`src/rtl/alu_param_pkg.sv`:
```
// -----------------------------------------------------------------------------
// alu_param_pkg
// Shared definitions for the alu_param multi-cycle ALU:
//   - default operand width
//   - op_code encodings (add, sub, signed multiply, unsigned divide)
//   - controller state encoding (legacy-style localparam constants)
//   - radix-4 Booth recode constants and the recode helper function
// Optional feature macro: ALU_PARAM_DIV_EN. When it is defined, the LOAD_M
// and CORRECT states exist. Without it those encodings are not declared,
// because no divide datapath is built.
// -----------------------------------------------------------------------------
package alu_param_pkg;

    localparam int ALU_PARAM_WIDTH = 8;

    localparam logic [1:0] OP_ADD = 2'b00;
    localparam logic [1:0] OP_SUB = 2'b01;
    localparam logic [1:0] OP_MUL = 2'b10;
    localparam logic [1:0] OP_DIV = 2'b11;

    localparam logic [2:0] ST_IDLE    = 3'd0;
    localparam logic [2:0] ST_LOAD_Y  = 3'd1;
    localparam logic [2:0] ST_EXEC    = 3'd3;
    localparam logic [2:0] ST_OUT_HI  = 3'd5;
    localparam logic [2:0] ST_OUT_LO  = 3'd6;
`ifdef ALU_PARAM_DIV_EN
    localparam logic [2:0] ST_LOAD_M  = 3'd2;
    localparam logic [2:0] ST_CORRECT = 3'd4;
`endif

    // Partial-product selection for one radix-4 Booth digit:
    // zero -> add nothing, dbl -> use 2M instead of M, neg -> subtract.
    typedef struct packed {
        logic zero;
        logic dbl;
        logic neg;
    } booth_sel_t;

    localparam booth_sel_t BOOTH_ZERO = '{zero: 1'b1, dbl: 1'b0, neg: 1'b0};
    localparam booth_sel_t BOOTH_POS1 = '{zero: 1'b0, dbl: 1'b0, neg: 1'b0};
    localparam booth_sel_t BOOTH_POS2 = '{zero: 1'b0, dbl: 1'b1, neg: 1'b0};
    localparam booth_sel_t BOOTH_NEG2 = '{zero: 1'b0, dbl: 1'b1, neg: 1'b1};
    localparam booth_sel_t BOOTH_NEG1 = '{zero: 1'b0, dbl: 1'b0, neg: 1'b1};

    // Recode the multiplier bit triple {q[1], q[0], q[-1]} into a digit
    // in {-2, -1, 0, +1, +2}.
    function automatic booth_sel_t booth_recode(input logic [2:0] bits);
        booth_sel_t sel;
        case (bits)
            3'b000, 3'b111: sel = BOOTH_ZERO;
            3'b001, 3'b010: sel = BOOTH_POS1;
            3'b011:         sel = BOOTH_POS2;
            3'b100:         sel = BOOTH_NEG2;
            default:        sel = BOOTH_NEG1;
        endcase
        return sel;
    endfunction

endpackage

```
`src/rtl/alu_param_adder_rca.sv`:
```
// -----------------------------------------------------------------------------
// adder_rca
// Plain ripple-carry adder used as the single shared datapath adder of
// alu_param.
// Ports:
//   a, b  : N-bit addends
//   cin   : carry in (set to 1 together with an inverted b to subtract)
//   sum   : N-bit sum
//   cout  : carry out of the top bit
// -----------------------------------------------------------------------------
module adder_rca #(
    parameter int N = 9
) (
    input  logic [N-1:0] a,
    input  logic [N-1:0] b,
    input  logic         cin,
    output logic [N-1:0] sum,
    output logic         cout
);

    logic [N:0] carry;

    assign carry[0] = cin;

    for (genvar i = 0; i < N; i++) begin : g_bit
        assign sum[i]     = a[i] ^ b[i] ^ carry[i];
        assign carry[i+1] = (a[i] & b[i]) | (carry[i] & (a[i] ^ b[i]));
    end

    assign cout = carry[N];

endmodule

```
`src/rtl/alu_param.sv`:
```
// -----------------------------------------------------------------------------
// alu_param
// Multi-cycle ALU with a word-serial operand/result stream.
// Operations: add, sub (one cycle), signed multiply (radix-4 Booth), and
// unsigned non-restoring divide.
// Optional feature macro: ALU_PARAM_DIV_EN. When it is undefined, op_code 11
// reports an error word after loading X and Y.
// Parameter:
//   WIDTH     : operand width; it must be even and at least 4.
// Ports:
//   clk       : clock, rising edge
//   reset     : asynchronous reset, active low
//   BEGIN     : start request, sampled only while idle
//   op_code   : 00 add, 01 sub, 10 signed mul, 11 unsigned div
//   inbus     : operand words (X/A, then Y/Q, then M for divide)
//   outbus    : result words, 0 when out_valid is low
//   out_valid : outbus carries a result word
//   END       : pulse on the last result word
//   busy      : high whenever not idle
//   err       : overflow/error flag, qualified by out_valid
// -----------------------------------------------------------------------------
module alu_param
    import alu_param_pkg::*;
#(
    parameter int WIDTH = ALU_PARAM_WIDTH
) (
    input  logic             clk,
    input  logic             reset,
    input  logic             BEGIN,
    input  logic [1:0]       op_code,
    input  logic [WIDTH-1:0] inbus,
    output logic [WIDTH-1:0] outbus,
    output logic             out_valid,
    output logic             END,
    output logic             busy,
    output logic             err
);

    localparam int AW = WIDTH + 1;
    localparam int CW = $clog2(WIDTH) + 1;
    localparam logic [CW-1:0] MUL_STEPS = CW'(WIDTH / 2);
`ifdef ALU_PARAM_DIV_EN
    localparam logic [CW-1:0] DIV_STEPS = CW'(WIDTH);
`endif

    logic [2:0]       state;
    logic [1:0]       op_reg;
    logic [AW-1:0]    reg_a;
    logic [WIDTH-1:0] reg_q;
    logic [WIDTH-1:0] reg_m;
    logic             qm1;
    logic [CW-1:0]    cnt;
    logic             err_flag;

    logic [AW-1:0]    add_a;
    logic [AW-1:0]    add_b_raw;
    logic [AW-1:0]    add_b;
    logic             add_sub;
    logic [AW-1:0]    add_sum;
    logic             add_cout;
    logic             mul_top;
    logic [AW-1:0]    m_ext;
    logic [AW-1:0]    m2_ext;
    logic             zero_out;
    booth_sel_t       booth;
`ifdef ALU_PARAM_DIV_EN
    logic [AW-1:0]    div_shift;
`endif

    assign m_ext  = {reg_m[WIDTH-1], reg_m};
    // 2M sign-extended to WIDTH+1 bits is just M with a zero appended
    assign m2_ext = {reg_m, 1'b0};
    assign booth  = booth_recode({reg_q[1:0], qm1});
`ifdef ALU_PARAM_DIV_EN
    assign div_shift = {reg_a[WIDTH-1:0], reg_q[WIDTH-1]};
`endif

    // Operand steering for the shared adder; subtraction is done as
    // a + ~b + 1 so one adder covers every step.
    always_comb begin
        add_a     = reg_a;
        add_b_raw = '0;
        add_sub   = 1'b0;
        case (state)
            ST_EXEC: begin
                case (op_reg)
                    OP_ADD, OP_SUB: begin
                        add_a     = m_ext;
                        add_b_raw = {reg_q[WIDTH-1], reg_q};
                        add_sub   = (op_reg == OP_SUB);
                    end
                    OP_MUL: begin
                        add_b_raw = booth.zero ? '0 : (booth.dbl ? m2_ext : m_ext);
                        add_sub   = booth.neg;
                    end
`ifdef ALU_PARAM_DIV_EN
                    OP_DIV: begin
                        add_a     = div_shift;
                        add_b_raw = {1'b0, reg_m};
                        add_sub   = ~reg_a[AW-1];
                    end
`endif
                    default: ;
                endcase
            end
`ifdef ALU_PARAM_DIV_EN
            ST_CORRECT: begin
                add_b_raw = {1'b0, reg_m};
            end
`endif
            default: ;
        endcase
    end

    assign add_b = add_b_raw ^ {AW{add_sub}};

    adder_rca #(
        .N (AW)
    ) u_adder (
        .a    (add_a),
        .b    (add_b),
        .cin  (add_sub),
        .sum  (add_sum),
        .cout (add_cout)
    );

    // A Booth step can exceed the WIDTH+1-bit accumulator before the shift;
    // this recovers the true sign bit of the WIDTH+2-bit sum from the carry.
    assign mul_top = add_a[AW-1] ^ add_b[AW-1] ^ add_cout;

    // Controller and datapath registers. For multiply and divide the EXEC
    // cycle that sees the terminal count only hands over to the next state,
    // so exactly the required number of iterations run and the counter
    // never has to wrap.
    always_ff @(posedge clk or negedge reset) begin
        if (!reset) begin
            state    <= ST_IDLE;
            op_reg   <= OP_ADD;
            reg_a    <= '0;
            reg_q    <= '0;
            reg_m    <= '0;
            qm1      <= 1'b0;
            cnt      <= '0;
            err_flag <= 1'b0;
        end else begin
            case (state)
                ST_IDLE: begin
                    if (BEGIN) begin
                        op_reg   <= op_code;
                        reg_a    <= {1'b0, inbus};
                        reg_m    <= inbus;
                        err_flag <= 1'b0;
                        state    <= ST_LOAD_Y;
                    end
                end
                ST_LOAD_Y: begin
                    reg_q <= inbus;
                    qm1   <= 1'b0;
                    cnt   <= '0;
                    case (op_reg)
                        OP_MUL: begin
                            reg_a <= '0;
                            state <= ST_EXEC;
                        end
                        OP_DIV: begin
`ifdef ALU_PARAM_DIV_EN
                            state <= ST_LOAD_M;
`else
                            err_flag <= 1'b1;
                            state    <= ST_OUT_LO;
`endif
                        end
                        default: state <= ST_EXEC;
                    endcase
                end
`ifdef ALU_PARAM_DIV_EN
                ST_LOAD_M: begin
                    reg_m <= inbus;
                    cnt   <= '0;
                    // A >= M also catches M = 0; the quotient would not fit
                    if (reg_a[WIDTH-1:0] >= inbus) begin
                        err_flag <= 1'b1;
                        state    <= ST_OUT_HI;
                    end else begin
                        state <= ST_EXEC;
                    end
                end
`endif
                ST_EXEC: begin
                    case (op_reg)
                        OP_ADD, OP_SUB: begin
                            reg_q    <= add_sum[WIDTH-1:0];
                            err_flag <= add_sum[WIDTH] ^ add_sum[WIDTH-1];
                            state    <= ST_OUT_LO;
                        end
                        OP_MUL: begin
                            if (cnt == MUL_STEPS) begin
                                state <= ST_OUT_HI;
                            end else begin
                                reg_a <= {mul_top, mul_top, add_sum[AW-1:2]};
                                reg_q <= {add_sum[1:0], reg_q[WIDTH-1:2]};
                                qm1   <= reg_q[1];
                                cnt   <= cnt + CW'(1);
                            end
                        end
`ifdef ALU_PARAM_DIV_EN
                        OP_DIV: begin
                            if (cnt == DIV_STEPS) begin
                                state <= ST_CORRECT;
                            end else begin
                                reg_a <= add_sum;
                                reg_q <= {reg_q[WIDTH-2:0], ~add_sum[AW-1]};
                                cnt   <= cnt + CW'(1);
                            end
                        end
`endif
                        default: state <= ST_OUT_LO;
                    endcase
                end
`ifdef ALU_PARAM_DIV_EN
                ST_CORRECT: begin
                    if (reg_a[AW-1]) begin
                        reg_a <= add_sum;
                    end
                    state <= ST_OUT_HI;
                end
`endif
                ST_OUT_HI: state <= ST_OUT_LO;
                ST_OUT_LO: state <= ST_IDLE;
                default:   state <= ST_IDLE;
            endcase
        end
    end

    assign busy      = (state != ST_IDLE);
    assign out_valid = (state == ST_OUT_HI) || (state == ST_OUT_LO);
    assign END       = (state == ST_OUT_LO);
    assign err       = out_valid & err_flag;

    // A flagged divide reports zero words whatever the registers hold
    assign zero_out  = err_flag & (op_reg == OP_DIV);

    // The high word always lives in the accumulator, the low word in Q
    always_comb begin
        outbus = '0;
        if (out_valid && !zero_out) begin
            outbus = (state == ST_OUT_HI) ? reg_a[WIDTH-1:0] : reg_q;
        end
    end

endmodule
```
`config.mk`:
```
export PLATFORM = ihp-sg13g2
export DESIGN_NAME = alu_param
export DESIGN_NICKNAME = d
export VERILOG_FILES = /design/src/rtl/alu_param_pkg.sv /design/src/rtl/alu_param_adder_rca.sv /design/src/rtl/alu_param.sv
export SDC_FILE = /design/constraint.sdc
export NUM_CORES = 1
export LEC_CHECK = 0
export ABC_CLOCK_PERIOD_IN_PS = 2400
export BUFFER_PORTS_ARGS = -buffer_cell sg13g2_buf_4
export CAP_MARGIN = 0
export CORE_MARGIN = 20
export CORE_UTILIZATION = 60
export DETAILED_ROUTE_END_ITERATION = 10
export GPL_TIMING_DRIVEN = 0
export PLACE_DENSITY_LB_ADDON = 0.3
export SKIP_LAST_GASP = 1
export SYNTH_ARGS = -nofsm -noshare
export SYNTH_HDL_FRONTEND = slang
export SYNTH_SLANG_ARGS = --single-unit
```
`constraint.sdc`:
```
create_clock -name clk -period 2.4 [get_ports clk]
set_input_delay 0.12 -clock clk [delete_from_list [all_inputs] [get_ports clk]]
set_output_delay 0.12 -clock clk [all_outputs]
set_load 0.01 [all_outputs]
```
[After elaboration in Yosys (flattened, before gate mapping)]
Index checks and enable logic that the tools add are counted.
Operators by class
  add/subtract/negate cells: 1
  equality and inequality tests: 22
  mux-type cells: 34
  bitwise gates (word level): 50
  reductions and logical operators: 18
Operators by type and width (count)
  two-way mux 9 bit: 8
  two-way mux 8 bit: 4
  one-hot mux 8 bit (2 select lines): 2
  one-hot mux 9 bit (3 select lines): 1
  one-hot mux 3 bit (4 select lines): 2
  bitwise AND 1 bit: 20
  XOR 1 bit: 20
  one-hot mux 9 bit (2 select lines): 1
  == test 3 bit (second input constant): 4
  two-way mux 3 bit: 4
  != test 2 bit (second input constant): 5
  == test 3 x 2 -> 1 bit (second input constant): 3
  OR 1 bit: 9
  XOR 9 bit: 1
  two-way mux 4 bit: 2
  one-hot mux 4 bit (2 select lines): 1
  == test 3 x 1 -> 1 bit (second input constant): 2
  zero test 3 bit: 2
  two-way mux 1 bit: 6
  != test 3 bit (second input constant): 2
  AND reduction 3 bit: 2
  nonzero test 3 bit: 2
  OR reduction 2 bit: 3
  AND reduction 5 bit: 1
  other kinds (15): 18
Word-level totals
  register bits: 36
  bits of input ports: 13
  output and inout bits: 12
  word-level logic and storage cells: 133

[Longest topological paths before layout]
Gate-level depths: netlist (run 1).
  depth after elaboration: 31
  depth in mapped cells: 15
  gate-level depth less buffers: 10

[Cells and area by module]
From an unflattened synthesis (run 1), not the netlist that was laid out.
Unflattened totals
  cell total of the unflattened synthesis: 369
  area total of the unflattened synthesis: 5211.8 µm²
By module, submodules not included
  alu_param: instances 1, cells an instance 300, area an instance 4455.3 µm², sequential area each 1763.6 µm²
  adder_rca: instances 1, cells an instance 69, area an instance 756.5 µm², sequential area each 0.0 µm²

[Worst setup path before layout (run 1)]
OpenSTA, ideal clock, no wires.
  path type: flip-flop to flip-flop
  start point: reg op_reg[1]
  end point: reg reg_a[7]
  setup time: 0.130 ns
  data arrival time: 1.638 ns
  data required time: 2.270 ns
  setup slack: 0.631 ns
  stages on the path, launching flop included: 15
  clock period less this slack: 1.769 ns
  cells stage by stage: dfrbpq_1 buf_16 nor2b_2 buf_8 o21ai_1 o21ai_1 a22oi_1 nor2_2 a221oi_1 buf_4 or4_1 buf_2 and4_1 nor4_2 nand3_1
On the way
  cells in the longest elaborated chain, start to end: 28
  elaborated cells between the ends (all ways): 54
  those cells by class: eq/ne: 4; mux: 9; bitwise: 38; reduce/logical: 3
Ends and longest elaborated chain
  from (decl): RTL line alu_param.sv:47  | logic [1:0] op_reg;
  from (signal assigned): RTL line alu_param.sv:149  | op_reg <= op_code;
  == test 2 x 1 -> 1 bit / zero test 2 bit (equally long branches): RTL line alu_param.sv:86, alu_param.sv:90
  OR reduction 2 bit: RTL line alu_param.sv:86  | case (op_reg)
  one-hot mux 9 bit (2 select lines) / one-hot mux 1 bit (2 select lines) (equally long branches): RTL line alu_param.sv:86
  two-way mux 9 bit / two-way mux 1 bit (equally long branches): RTL line alu_param.sv:84  | case (state)
  XOR 9 bit: RTL line alu_param.sv:115  | assign add_b = add_b_raw ^ {AW{add_sub}};
  XOR 1 bit: RTL line alu_param_adder_rca.sv:27  | assign carry[i+1] = (a[i] & b[i]) | (carry[i] & (a[i] ^ b[i]));
  bitwise AND 1 bit: RTL line alu_param_adder_rca.sv:27
  OR 1 bit: RTL line alu_param_adder_rca.sv:27
  (+12 left out)
  bitwise AND 1 bit: RTL line alu_param_adder_rca.sv:27
  OR 1 bit: RTL line alu_param_adder_rca.sv:27
  bitwise AND 1 bit: RTL line alu_param_adder_rca.sv:27
  OR 1 bit: RTL line alu_param_adder_rca.sv:27
  XOR 1 bit: RTL line alu_param.sv:129  | assign mul_top = add_a[AW-1] ^ add_b[AW-1] ^ add_cout;
  two-way mux 9 bit: RTL line alu_param.sv:197  | if (cnt == MUL_STEPS) begin
  two-way mux 9 bit: RTL line alu_param.sv:190  | case (op_reg)
  one-hot mux 9 bit (3 select lines): RTL line alu_param.sv:146  | case (state)
  to (signal assigned): RTL line alu_param.sv:150  | reg_a <= {1'b0, inbus};
  to (signal assigned): RTL line alu_param.sv:200  | reg_a <= {mul_top, mul_top, add_sum[AW-1:2]};
  to (decl): RTL line alu_param.sv:48  | logic [AW-1:0] reg_a;
Several ways; a longest one is shown, not always the timed one. The select of a mux whose other input is x is not followed.
A chain may end at the register's enable or synchronous reset.

[Worst setup path in the final report (run 1)]
  start point: reg reg_q[0]
  end point: reg reg_a[8]
On the way
  cells in the longest elaborated chain, start to end: 31
  elaborated cells between the ends (all ways): 56
  those cells by class: eq/ne: 5; mux: 10; bitwise: 38; reduce/logical: 3
Ends and longest elaborated chain
  from (decl): RTL line alu_param.sv:49  | logic [WIDTH-1:0] reg_q;
  from (signal assigned): RTL line alu_param.sv:157  | reg_q <= inbus;
  from (signal assigned): RTL line alu_param.sv:192  | reg_q <= add_sum[WIDTH-1:0];
  from (signal assigned): RTL line alu_param.sv:201  | reg_q <= {add_sum[1:0], reg_q[WIDTH-1:2]};
  == test 3 x 1 -> 1 bit, or another cell as far along: RTL line alu_param_pkg.sv:49  | case (bits)
  OR reduction 2 bit: RTL line alu_param_pkg.sv:49
  one-hot mux 3 bit (4 select lines): RTL line alu_param_pkg.sv:49
  two-way mux 8 bit: RTL line alu_param.sv:93  | add_b_raw = booth.zero ? '0 : (booth.dbl ? m2_ext : m_ext);
  two-way mux 9 bit: RTL line alu_param.sv:93
  one-hot mux 9 bit (2 select lines): RTL line alu_param.sv:86
  two-way mux 9 bit: RTL line alu_param.sv:84
  XOR 9 bit: RTL line alu_param.sv:115
  (+15 left out)
  bitwise AND 1 bit: RTL line alu_param_adder_rca.sv:27
  OR 1 bit: RTL line alu_param_adder_rca.sv:27
  bitwise AND 1 bit: RTL line alu_param_adder_rca.sv:27
  OR 1 bit: RTL line alu_param_adder_rca.sv:27
  XOR 1 bit (*): RTL line alu_param.sv:129
  two-way mux 9 bit (*): RTL line alu_param.sv:197
  two-way mux 9 bit (*): RTL line alu_param.sv:190
  one-hot mux 9 bit (3 select lines) (*): RTL line alu_param.sv:146
Mark *: on every way between the ends. The rest lies on a longest branch, timed or not. The select of a mux whose other input is x is not followed.

==> results of run 1 <==
==> cells by family (layout without fill, tap and decap cells) <==
group	after synthesis	in the layout	share of synthesized area
xor+xnor	21	21	0.0513
flops	36	36	0.297
mux	26	26	0.0797
compound gates	112	112	0.189
simple gates	185	185	0.283
buf+inv	64	138	0.0996
==> per-stage QoR <==
step,util,instance area (um2),setup TNS (ns),setup slack [ns],cells
global placement,0.673,6290,0,0.391,468
finish,0.729,6810,0,0.125,518
global route,0.729,6810,-0.00184,-0.00184,518
floorplan,-,5940,0,0.631,444
CTS,0.715,6680,0,0.0144,513
detailed placement,0.696,6510,-0.166,-0.0607,498
==> layout make-up <==
cell class | count | area (um2)
inverter | 26 | 145
clock inverter | 4 | 21.8
timing repair buffer | 61 | 659
clock buffer | 9 | 131
fill | 457 | 2530
sequential | 36 | 1770
multi-input combinational | 344 | 3640
buffer | 38 | 455
==> how the worst max path moves through the flow <==
stage	end	cells after the start	startpoint	slack, ns
after floorplan	reg_a[7]$_DFFE_PN0P_	14	op_reg[1]$_DFFE_PN0P_	0.63
after global placement	reg_a[5]$_DFFE_PN0P_	15	state[1]$_DFFE_PN0P_	0.39
after detailed placement	reg_a[8]$_DFFE_PN0P_	16	state[1]$_DFFE_PN0P_	-0.06
after CTS	reg_a[8]$_DFFE_PN0P_	16	op_reg[1]$_DFFE_PN0P_	0.01
after global routing	reg_a[8]$_DFFE_PN0P_	17	state[1]$_DFFE_PN0P_	-0.002
final	reg_a[8]$_DFFE_PN0P_	12	reg_q[0]$_DFFE_PN0P_	0.12
==> critical path: cells and delay by family, from the launching register on <==
family,cells,cell delay (ns)
flops,1,0.23
simple gates,6,1.11
buf+inv,3,0.37
compound gates,3,0.42
==> cell usage after synthesis, drive strengths merged <==
master	n
o21ai	45
nand2	40
buf	38
dfrbpq	36
a21oi	33
nor2	28
and2	26
inv	26
mux2	26
a22oi	19
nand2b	19
nand3	18
xor2	13
nor2b	12
nor3	11
a21o	10
nand3b	10
xnor2	8
nor4	6
a221oi	5
or2	5
nand4	3
and3	2
or3	2
or4	2
and4	1
==> power groups by stage <==
| stage | logic, uW | registers, uW | clock network (uW) |
|---|---|---|---|
| 6_report | 2350 | 1360 | 296 |
| 4_1_cts | 2240 | 1350 | 299 |
| 2_1_floorplan | 1650 | 1310 | 0 |
| 3_3_place_gp | 2060 | 1350 | 0 |
| 5_1_grt | 2530 | 1370 | 325 |
| 3_5_place_dp | 2230 | 1360 | 0 |
==> per-layer routing <==
metal	global-route usage	up-vias	routed length, um
Metal1	-	1704	-
Metal2	0.264	1639	6950
Metal3	0.151	220	6180
Metal4	0.00551	0	1370
Metal5	0	-	0
==> repair_timing <==
action                     CTS  global route
setup endpoints to repair    5             6
gates cloned                 0             0
setup buffers                2             5
resized for setup            3            17
pin swaps                    1             9
==> run metrics, run 1 <==
CTS root buffer=buf_4; Initial Util=0.636; CTS tree=done; GPL Wtd Cong=0.491; register area share after synthesis=0.297; VDD IR-drop max=0.00813 V; Via density=6.88; CP Data Required Time=2.50 ns; Final Max Tran Viols=0; share of cells above drive strength 1=0.145; LEAKAGE=0.200 uW; cell mode on critical path=nor4_2; Cell variety after synth=37; WHS Endpoint=reg_m[5]$_DFFE_PN0P_; area of the core=9340 um2; io pins=25; die area=19,500 um2; Pwr Total=4010 uW; drt pass-1 iters=4; minimum clock period=2.28 ns; Largest regs=reg_a: 9 flops, reg_m: 8 flops, reg_q: 8 flops; post-DR wirelength/cell=28.0 um; Synth Area per Inst=13.4 um2; Largest Register=reg_a; Critical Path Slowest Stage Cell=nor4_2; CTS Sinks=36; Setup crit end kind=flip-flop; combinational share of power=0.587; FF+latch count, synth=36; Nets=529; Reg-to-Reg Start=reg_q[0]$_DFFE_PN0P_; CTS Buf Count=9; CP arrival=2.37 ns; most frequent cells in the layout=buf_1 (53), o21ai_1 (45), buf_4 (41), nand2_1 (39), dfrbpq_1 (35); crit share post-route=0.948; max-fanout violation count=0; Routed Antenna Nets=0; Post-Syn Nets=457; Synth warnings=1; post-detailed-routing wire length=14,500 um; cell types occupying the most area after synthesis=dfrbpq_1 (30%), mux2_1 (7.6%), o21ai_1 (6.9%); outcome=finished clean; Slew HR=0.866; CP cell instances=buf_4 > buf_1 > nand3b_1 > and2_1 > o21ai_1 > a22oi_1 > o21ai_1 > inv_2 > nor4_2 > nor4_2 > nor4_2 > nand3_1; reg-to-reg setup timing slack=0.12 ns; Pint=2390 uW; # DRC=0; DR iter-0 viols=288; clock-pin slew on the worst setup and hold paths=0.05 ns; area grow syn2layout=14.7%; H-tree depth=3; worst hold path type=in -> reg; Slew @ Worst Pin=0.336 ns; fmax=440 MHz; overall routing resource usage=0.101; min-delay src=inbus[5]; Max-Cap Viols=0; Power Dens Cells=588 nW/um2; Site Rows=25; synthesized area=5940 um2; Switch Pwr=1620 uW; r2r endpoint=reg_a[8]$_DFFE_PN0P_; sequential share of power=0.339; CP startpoint kind=flip-flop; antenna violations before repair=0; cell count after synthesis=444; Setup Viol. Count Final=0; Clock Latency Late Sink=0.23 ns; top cell type's share of synthesized area=0.297; final hold viol count=0; PortBufs=24; most common cell after layout, fill and taps aside=buf_1; reg2reg path depth=12; hold path cells=3; Via Count=3,563; largest net degree at the start of global routing=9; tap cells=0; WS Path Type=reg -> reg; vias in the first global route=3,307; max reg flops=9; Hold Buf Count CTS=0; GR Overflow Total=0; CP max stage delay=0.30 ns; DP Wirelength=11,300 um; leading area contributor after synthesis=dfrbpq_1; Clock Tree Buf Depth=2; first-pass GRT wire length=22,200 um; Setup Skew=0.00556 ns; sw frac=0.404; chip height=140 um; n_diodes=0; Die W=140 um; crit path max fanout=8; final hold slack=0.0698 ns; Clk pwr share=0.074
Power figures use the tool's default switching activity.
==> inputs of run 2 (changes only) <==
--- a/config.mk
+++ b/config.mk
@@ -8,8 +8,10 @@
 export ABC_CLOCK_PERIOD_IN_PS = 2400
 export BUFFER_PORTS_ARGS = -buffer_cell sg13g2_buf_4
 export CAP_MARGIN = 0
+export CELL_PAD_IN_SITES_DETAIL_PLACEMENT = 0
+export CELL_PAD_IN_SITES_GLOBAL_PLACEMENT = 1
 export CORE_MARGIN = 20
-export CORE_UTILIZATION = 60
+export CORE_UTILIZATION = 35
 export DETAILED_ROUTE_END_ITERATION = 10
 export GPL_TIMING_DRIVEN = 0
 export PLACE_DENSITY_LB_ADDON = 0.3
==> run 2 against run 1 <==
  * Wire length up 7.5%
  * Hold slack gained 0.0049 ns
  * Power grew 0.16%
  * Maximum frequency is 2.1% higher
  * Critical path type unchanged
  * Register-to-register slack improved by 0.05 ns
  * Clock skew up 0.0016 ns
  * Sequential power about the same
  * Largest power group unchanged
  * Die area grew 49%
  * Largest cell class unchanged
  * Core utilization fell by 31 points
  * Cell area down 0.69%
==> run metrics, run 2 (synthesized netlist as in run 1, its figures left out) <==
VDD IR-drop max=0.00911 V; fillers=1,041; Slew @ Worst Pin=0.347 ns; min-delay src=inbus[5]; overall routing resource usage=0.0753; Metal4 routed WL=869 um; DR iter-0 viols=200; CTS Buf Count=9; Metal2 layer wirelength in the final routing=7770 um; final hold slack=0.0747 ns; io pins=25; Setup Viol. Count Final=0; GR Overflow Total=0; first-pass GRT wire length=23,800 um; Initial Util=0.366; Final Max Tran Viols=0; final hold viol count=0; CTS tree=done; LEAKAGE=0.625 uW; antenna violations before repair=0; crit path max fanout=8; Max-Cap Viols=0; clock-pin slew on the worst setup and hold paths=0.05 ns; Clock Tree Buf Depth=2; area grow syn2layout=13.9%; max-fanout violation count=0; minimum clock period=2.23 ns; CP Data Required Time=2.50 ns; Nets=529; Setup crit end kind=flip-flop; Setup Skew=0.00720 ns; Die W=170 um; WHS Endpoint=reg_m[5]$_DFFE_PN0P_; Site Rows=33; DP Wirelength=12,300 um; Routed Antenna Nets=0; Max Used Layer=Metal4; Reg-to-Reg Start=reg_q[1]$_DFFE_PN0P_; CTS Sinks=36; CP startpoint kind=flip-flop; max reg flops=9; n_diodes=0; H-tree depth=3; Via Count=3,379; drt pass-1 iters=4; largest net degree at the start of global routing=9; RSZ-0062 raised after global routing=false; worst hold path type=in -> reg; vias in the first global route=3,349; post-detailed-routing wire length=15,600 um; Power Dens Cells=593 nW/um2; crit share post-route=0.928; post-route cell area=6770 um2; Pwr Total=4020 uW; fmax=449 MHz; reg-to-reg setup timing slack=0.17 ns; reg2reg path depth=14; chip height=170 um; outcome=finished clean; PortBufs=24; Clock Latency Late Sink=0.23 ns; Metal3 Wirelength=6950 um; Finished Layout Cells=518; most frequent cells in the layout=buf_1 (51), o21ai_1 (45), buf_4 (42), nand2_1 (39), dfrbpq_1 (35); Core Util, Final=0.417; Post-DP Area=6510 um2; CP arrival=2.33 ns; die area=29,000 um2; post-DR wirelength/cell=30.1 um; tap cells=0; Via density=6.52; # DRC=0; share of cells above drive strength 1=0.143; CTS root buffer=buf_4; # placed instances=498; Slew HR=0.862; WS Path Type=reg -> reg; area of the core=16,200 um2; Largest regs=reg_a: 9 flops, reg_m: 8 flops, reg_q: 8 flops; most common cell after layout, fill and taps aside=buf_1; GPL Wtd Cong=0.485; hold path cells=3; Largest Register=reg_a; r2r endpoint=reg_a[5]$_DFFE_PN0P_
[run 2: cell types whose count changed in the layout (fill, tap and decap cells not counted)]
cell      delta
buf_2        +3
nand2b_1     +1
nor4_2       -2
nand2b_2     -1
buf_4        +1
buf_1        -2
buf_8        -2
nor4_1       +2
[run 2: layer usage]
layer | GRT usage | vias up
Metal1 | - | 1695
Metal2 | 0.188 | 1583
Metal3 | 0.119 | 101
Metal4 | 0.00285 | 0
Metal5 | 0 | -
[run 2: stage by stage]
| stage | setup TNS, ns | worst slack (ns) |
|---|---|---|
| 2_1_floorplan | 0 | 0.631 |
| 3_3_place_gp | 0 | 0.362 |
| 3_5_place_dp | -0.250 | -0.0897 |
| 4_1_cts | 0 | 0.00748 |
| 5_1_grt | 0 | 0.0233 |
| 6_report | 0 | 0.172 |
[run 2: power breakdown]
group | switching [uW] | internal [uW] | total (uW)
registers | 159 | 1200 | 1360
logic | 1310 | 1040 | 2360
clock network | 155 | 143 | 299
[run 2: worst max path at each step]
stage                                     start                    to  cells after the start
after detailed placement  op_reg[1]$_DFFE_PN0P_  reg_a[8]$_DFFE_PN0P_                     15
after global routing      op_reg[1]$_DFFE_PN0P_  reg_a[8]$_DFFE_PN0P_                     16
final                      reg_q[1]$_DFFE_PN0P_  reg_a[5]$_DFFE_PN0P_                     14
after CTS                  state[1]$_DFFE_PN0P_  err_flag$_DFFE_PN0P_                     17
after global placement    op_reg[1]$_DFFE_PN0P_  reg_a[8]$_DFFE_PN0P_                     13
after floorplan           op_reg[1]$_DFFE_PN0P_  reg_a[7]$_DFFE_PN0P_                     14
[run 2: layout make-up]
cell class | count | area [um2] | area share
repair buffers | 61 | 648 | 0.0957
multi-input cells | 344 | 3610 | 0.534
clock buffers | 9 | 131 | 0.0193
flip-flops and latches | 36 | 1770 | 0.261
inverters | 26 | 145 | 0.0214
plain buffers | 38 | 446 | 0.0660
clock inverters | 4 | 21.8 | 0.00322
[run 2: repair_timing]
action | 4_1_cts | 5_1_grt
hold buffers | 0 | 0
pin swaps | 2 | 5
setup endpoints to repair | 5 | 8
setup buffers | 3 | 4
resized for setup | 2 | 10
[run 2: worst max-delay path, cell delays in order (launching register included)]
cell      delay, ns
dfrbpq_1       0.20
buf_8          0.08
buf_4          0.09
buf_1          0.23
buf_4          0.18
buf_1          0.18
xor2_1         0.15
nand2_1        0.07
o21ai_1        0.06
a21oi_1        0.09
nor2_1         0.23
xnor2_1        0.21
a21oi_1        0.07
nand3b_1       0.15
a22oi_1        0.11
==> inputs of run 3 (changes only) <==
--- a/config.mk
+++ b/config.mk
@@ -11,7 +11,7 @@
 export CELL_PAD_IN_SITES_DETAIL_PLACEMENT = 0
 export CELL_PAD_IN_SITES_GLOBAL_PLACEMENT = 1
 export CORE_MARGIN = 20
-export CORE_UTILIZATION = 35
+export CORE_UTILIZATION = 48
 export DETAILED_ROUTE_END_ITERATION = 10
 export GPL_TIMING_DRIVEN = 0
 export PLACE_DENSITY_LB_ADDON = 0.3
==> run 3 against run 2 <==
  * Cell count down 0.39%
  * Combinational power about the same
  * Power about the same
  * Cell area fell by 0.27%
  * Worst setup slack got worse by 0.036 ns
  * Core utilization grew 16 points
  * Critical path type unchanged
  * Highest routed layer is now Metal5
  * Register-to-register slack got worse by 0.04 ns
  * Wire length decreased by 3.9%
  * Maximum frequency shrank 1.6%
  * Via count increased by 1.4%
==> run metrics, run 3 (synthesized netlist as in run 1, its figures left out) <==
post-detailed-routing wire length=15,000 um; outcome=finished clean; Via Count=3,426; r2r endpoint=reg_a[8]$_DFFE_PN0P_; busiest layer in global routing=Metal2; RSZ-0062 raised after global routing=false; Via density=6.64; Clock Tree Buf Depth=2; crit path max fanout=8; CP arrival=2.38 ns; Setup Skew=0.00653 ns; tap cells=0; Metal2 layer wirelength in the final routing=7230 um; CP Data Required Time=2.51 ns; LEAKAGE=0.346 uW; area of the core=11,700 um2; largest net degree at the start of global routing=9; Slew HR=0.866; Setup crit end kind=flip-flop; Site Rows=28; vias in the first global route=3,349; fmax=442 MHz; Critical Path End=reg_a[8]$_DFFE_PN0P_; overall routing resource usage=0.0903; PortBufs=24; CP startpoint=op_reg[1]$_DFFE_PN0P_; Metal3 Wirelength=6740 um; Hold Buf Count CTS=0; DP Wirelength=11,700 um; Largest Register=reg_a; # DRC=0; Clock Latency Late Sink=0.24 ns; final hold slack=0.0683 ns; Initial Util=0.506; die area=22,900 um2; post-DR wirelength/cell=29.1 um; minimum clock period=2.26 ns; GR Overflow Total=0; final hold viol count=0; max reg flops=9; worst hold path type=in -> async; CTS root buffer=buf_4; reg-to-reg setup timing slack=0.14 ns; GPL Wtd Cong=0.481; CTS Sinks=36; CP startpoint kind=flip-flop; Max-Cap Viols=0; antenna violations before repair=0; clock-pin slew on the worst setup and hold paths=0.05 ns; Slew @ Worst Pin=0.336 ns; reg2reg path depth=17; Metal2 Usage GRT=0.225; area grow syn2layout=13.6%; Power Dens Cells=595 nW/um2; Routed Antenna Nets=0; Reg-to-Reg Start=op_reg[1]$_DFFE_PN0P_; Metal4 routed WL=1020 um; Largest regs=reg_a: 9 flops, reg_m: 8 flops, reg_q: 8 flops; Setup Viol. Count Final=0; DR iter-0 viols=241; Nets=527; crit share post-route=0.943; share of cells above drive strength 1=0.145; first-pass GRT wire length=23,400 um; CTS tree=done; most frequent cells in the layout=buf_1 (49), o21ai_1 (45), buf_4 (41), nand2_1 (39), dfrbpq_1 (35); drt pass-1 iters=4; WS Path Type=reg -> reg; n_diodes=0; most common cell after layout, fill and taps aside=buf_1; VDD IR-drop max=0.00630 V; Die W=151 um; CTS Buf Count=9; chip height=151 um; Metal4 usage=0.00218; Final Max Tran Viols=0; Finished Layout Cells=516; io pins=25; max-fanout violation count=0; # placed instances=497; Metal3 usage=0.144; H-tree depth=3
==> run 3: worst min-delay path by stage <==
stage	endpoint	slack (ns)	cells after the start	start
after global routing	reg_q[1]$_DFFE_PN0P_	0.05	1	reset
after floorplan	cnt[0]$_DFFE_PN0P_	0.22	0	reset
after global placement	reg_m[5]$_DFFE_PN0P_	0.29	3	inbus[5]
after CTS	reg_q[1]$_DFFE_PN0P_	0.06	1	reset
after detailed placement	err_flag$_DFFE_PN0P_	0.29	2	err_flag$_DFFE_PN0P_
final	reg_q[1]$_DFFE_PN0P_	0.07	1	reset
==> run 3: routing by layer <==
layer | share of wire | vias up
Metal4 | 0.068 | 3
Metal3 | 0.45 | 162
Metal2 | 0.48 | 1571
Metal1 | - | 1690
Metal5 | 0.00027 | -
==> run 3: area by class of cell <==
cell class,instances,area (um2)
fillers,675,4990
multi-input cells,344,3610
flip-flops and latches,36,1770
repair buffers,59,628
plain buffers,38,446
inverters,26,147
clock buffers,9,131
clock inverters,4,21.8
==> run 3: what timing repair did <==
item	in CTS	in global routing
pin swaps	2	2
setup buffers	3	3
gates resized for setup	1	11
endpoints found under the setup margin	4	7
==> run 3: power by group <==
part / internal (uW) / total [uW] / switching, uW
combinational: 1040 / 2350 / 1320
sequential: 1200 / 1360 / 157
clock: 142 / 301 / 158
total: 2380 / 4010 / 1630
==> run 3: through the flow <==
stage / setup slack (ns) / total power, uW / cell area [um2] / utilization / setup TNS, ns
floorplan: 0.631 / 2960 / 5940 / - / 0
global placement: 0.393 / 3470 / 6290 / 0.536 / 0
detailed placement: -0.0492 / 3620 / 6500 / 0.554 / -0.117
CTS: 0.00266 / 3940 / 6680 / 0.569 / 0
global route: 0.0120 / 4270 / 6750 / 0.575 / 0
finish: 0.136 / 4010 / 6750 / 0.575 / 0
==> run 3: critical path, cell delays in order, from the launching register on <==
cell and delay [ns]:
dfrbpq_2 0.22, buf_16 0.08, buf_2 0.10, nor2b_2 0.15
buf_8 0.09, buf_2 0.13, o21ai_1 0.07, o21ai_1 0.12
buf_2 0.12, a22oi_1 0.10, nor2_2 0.09, a221oi_1 0.09
buf_4 0.12, or4_1 0.18, buf_2 0.10, and4_1 0.09
nor4_2 0.18, nand3_1 0.09
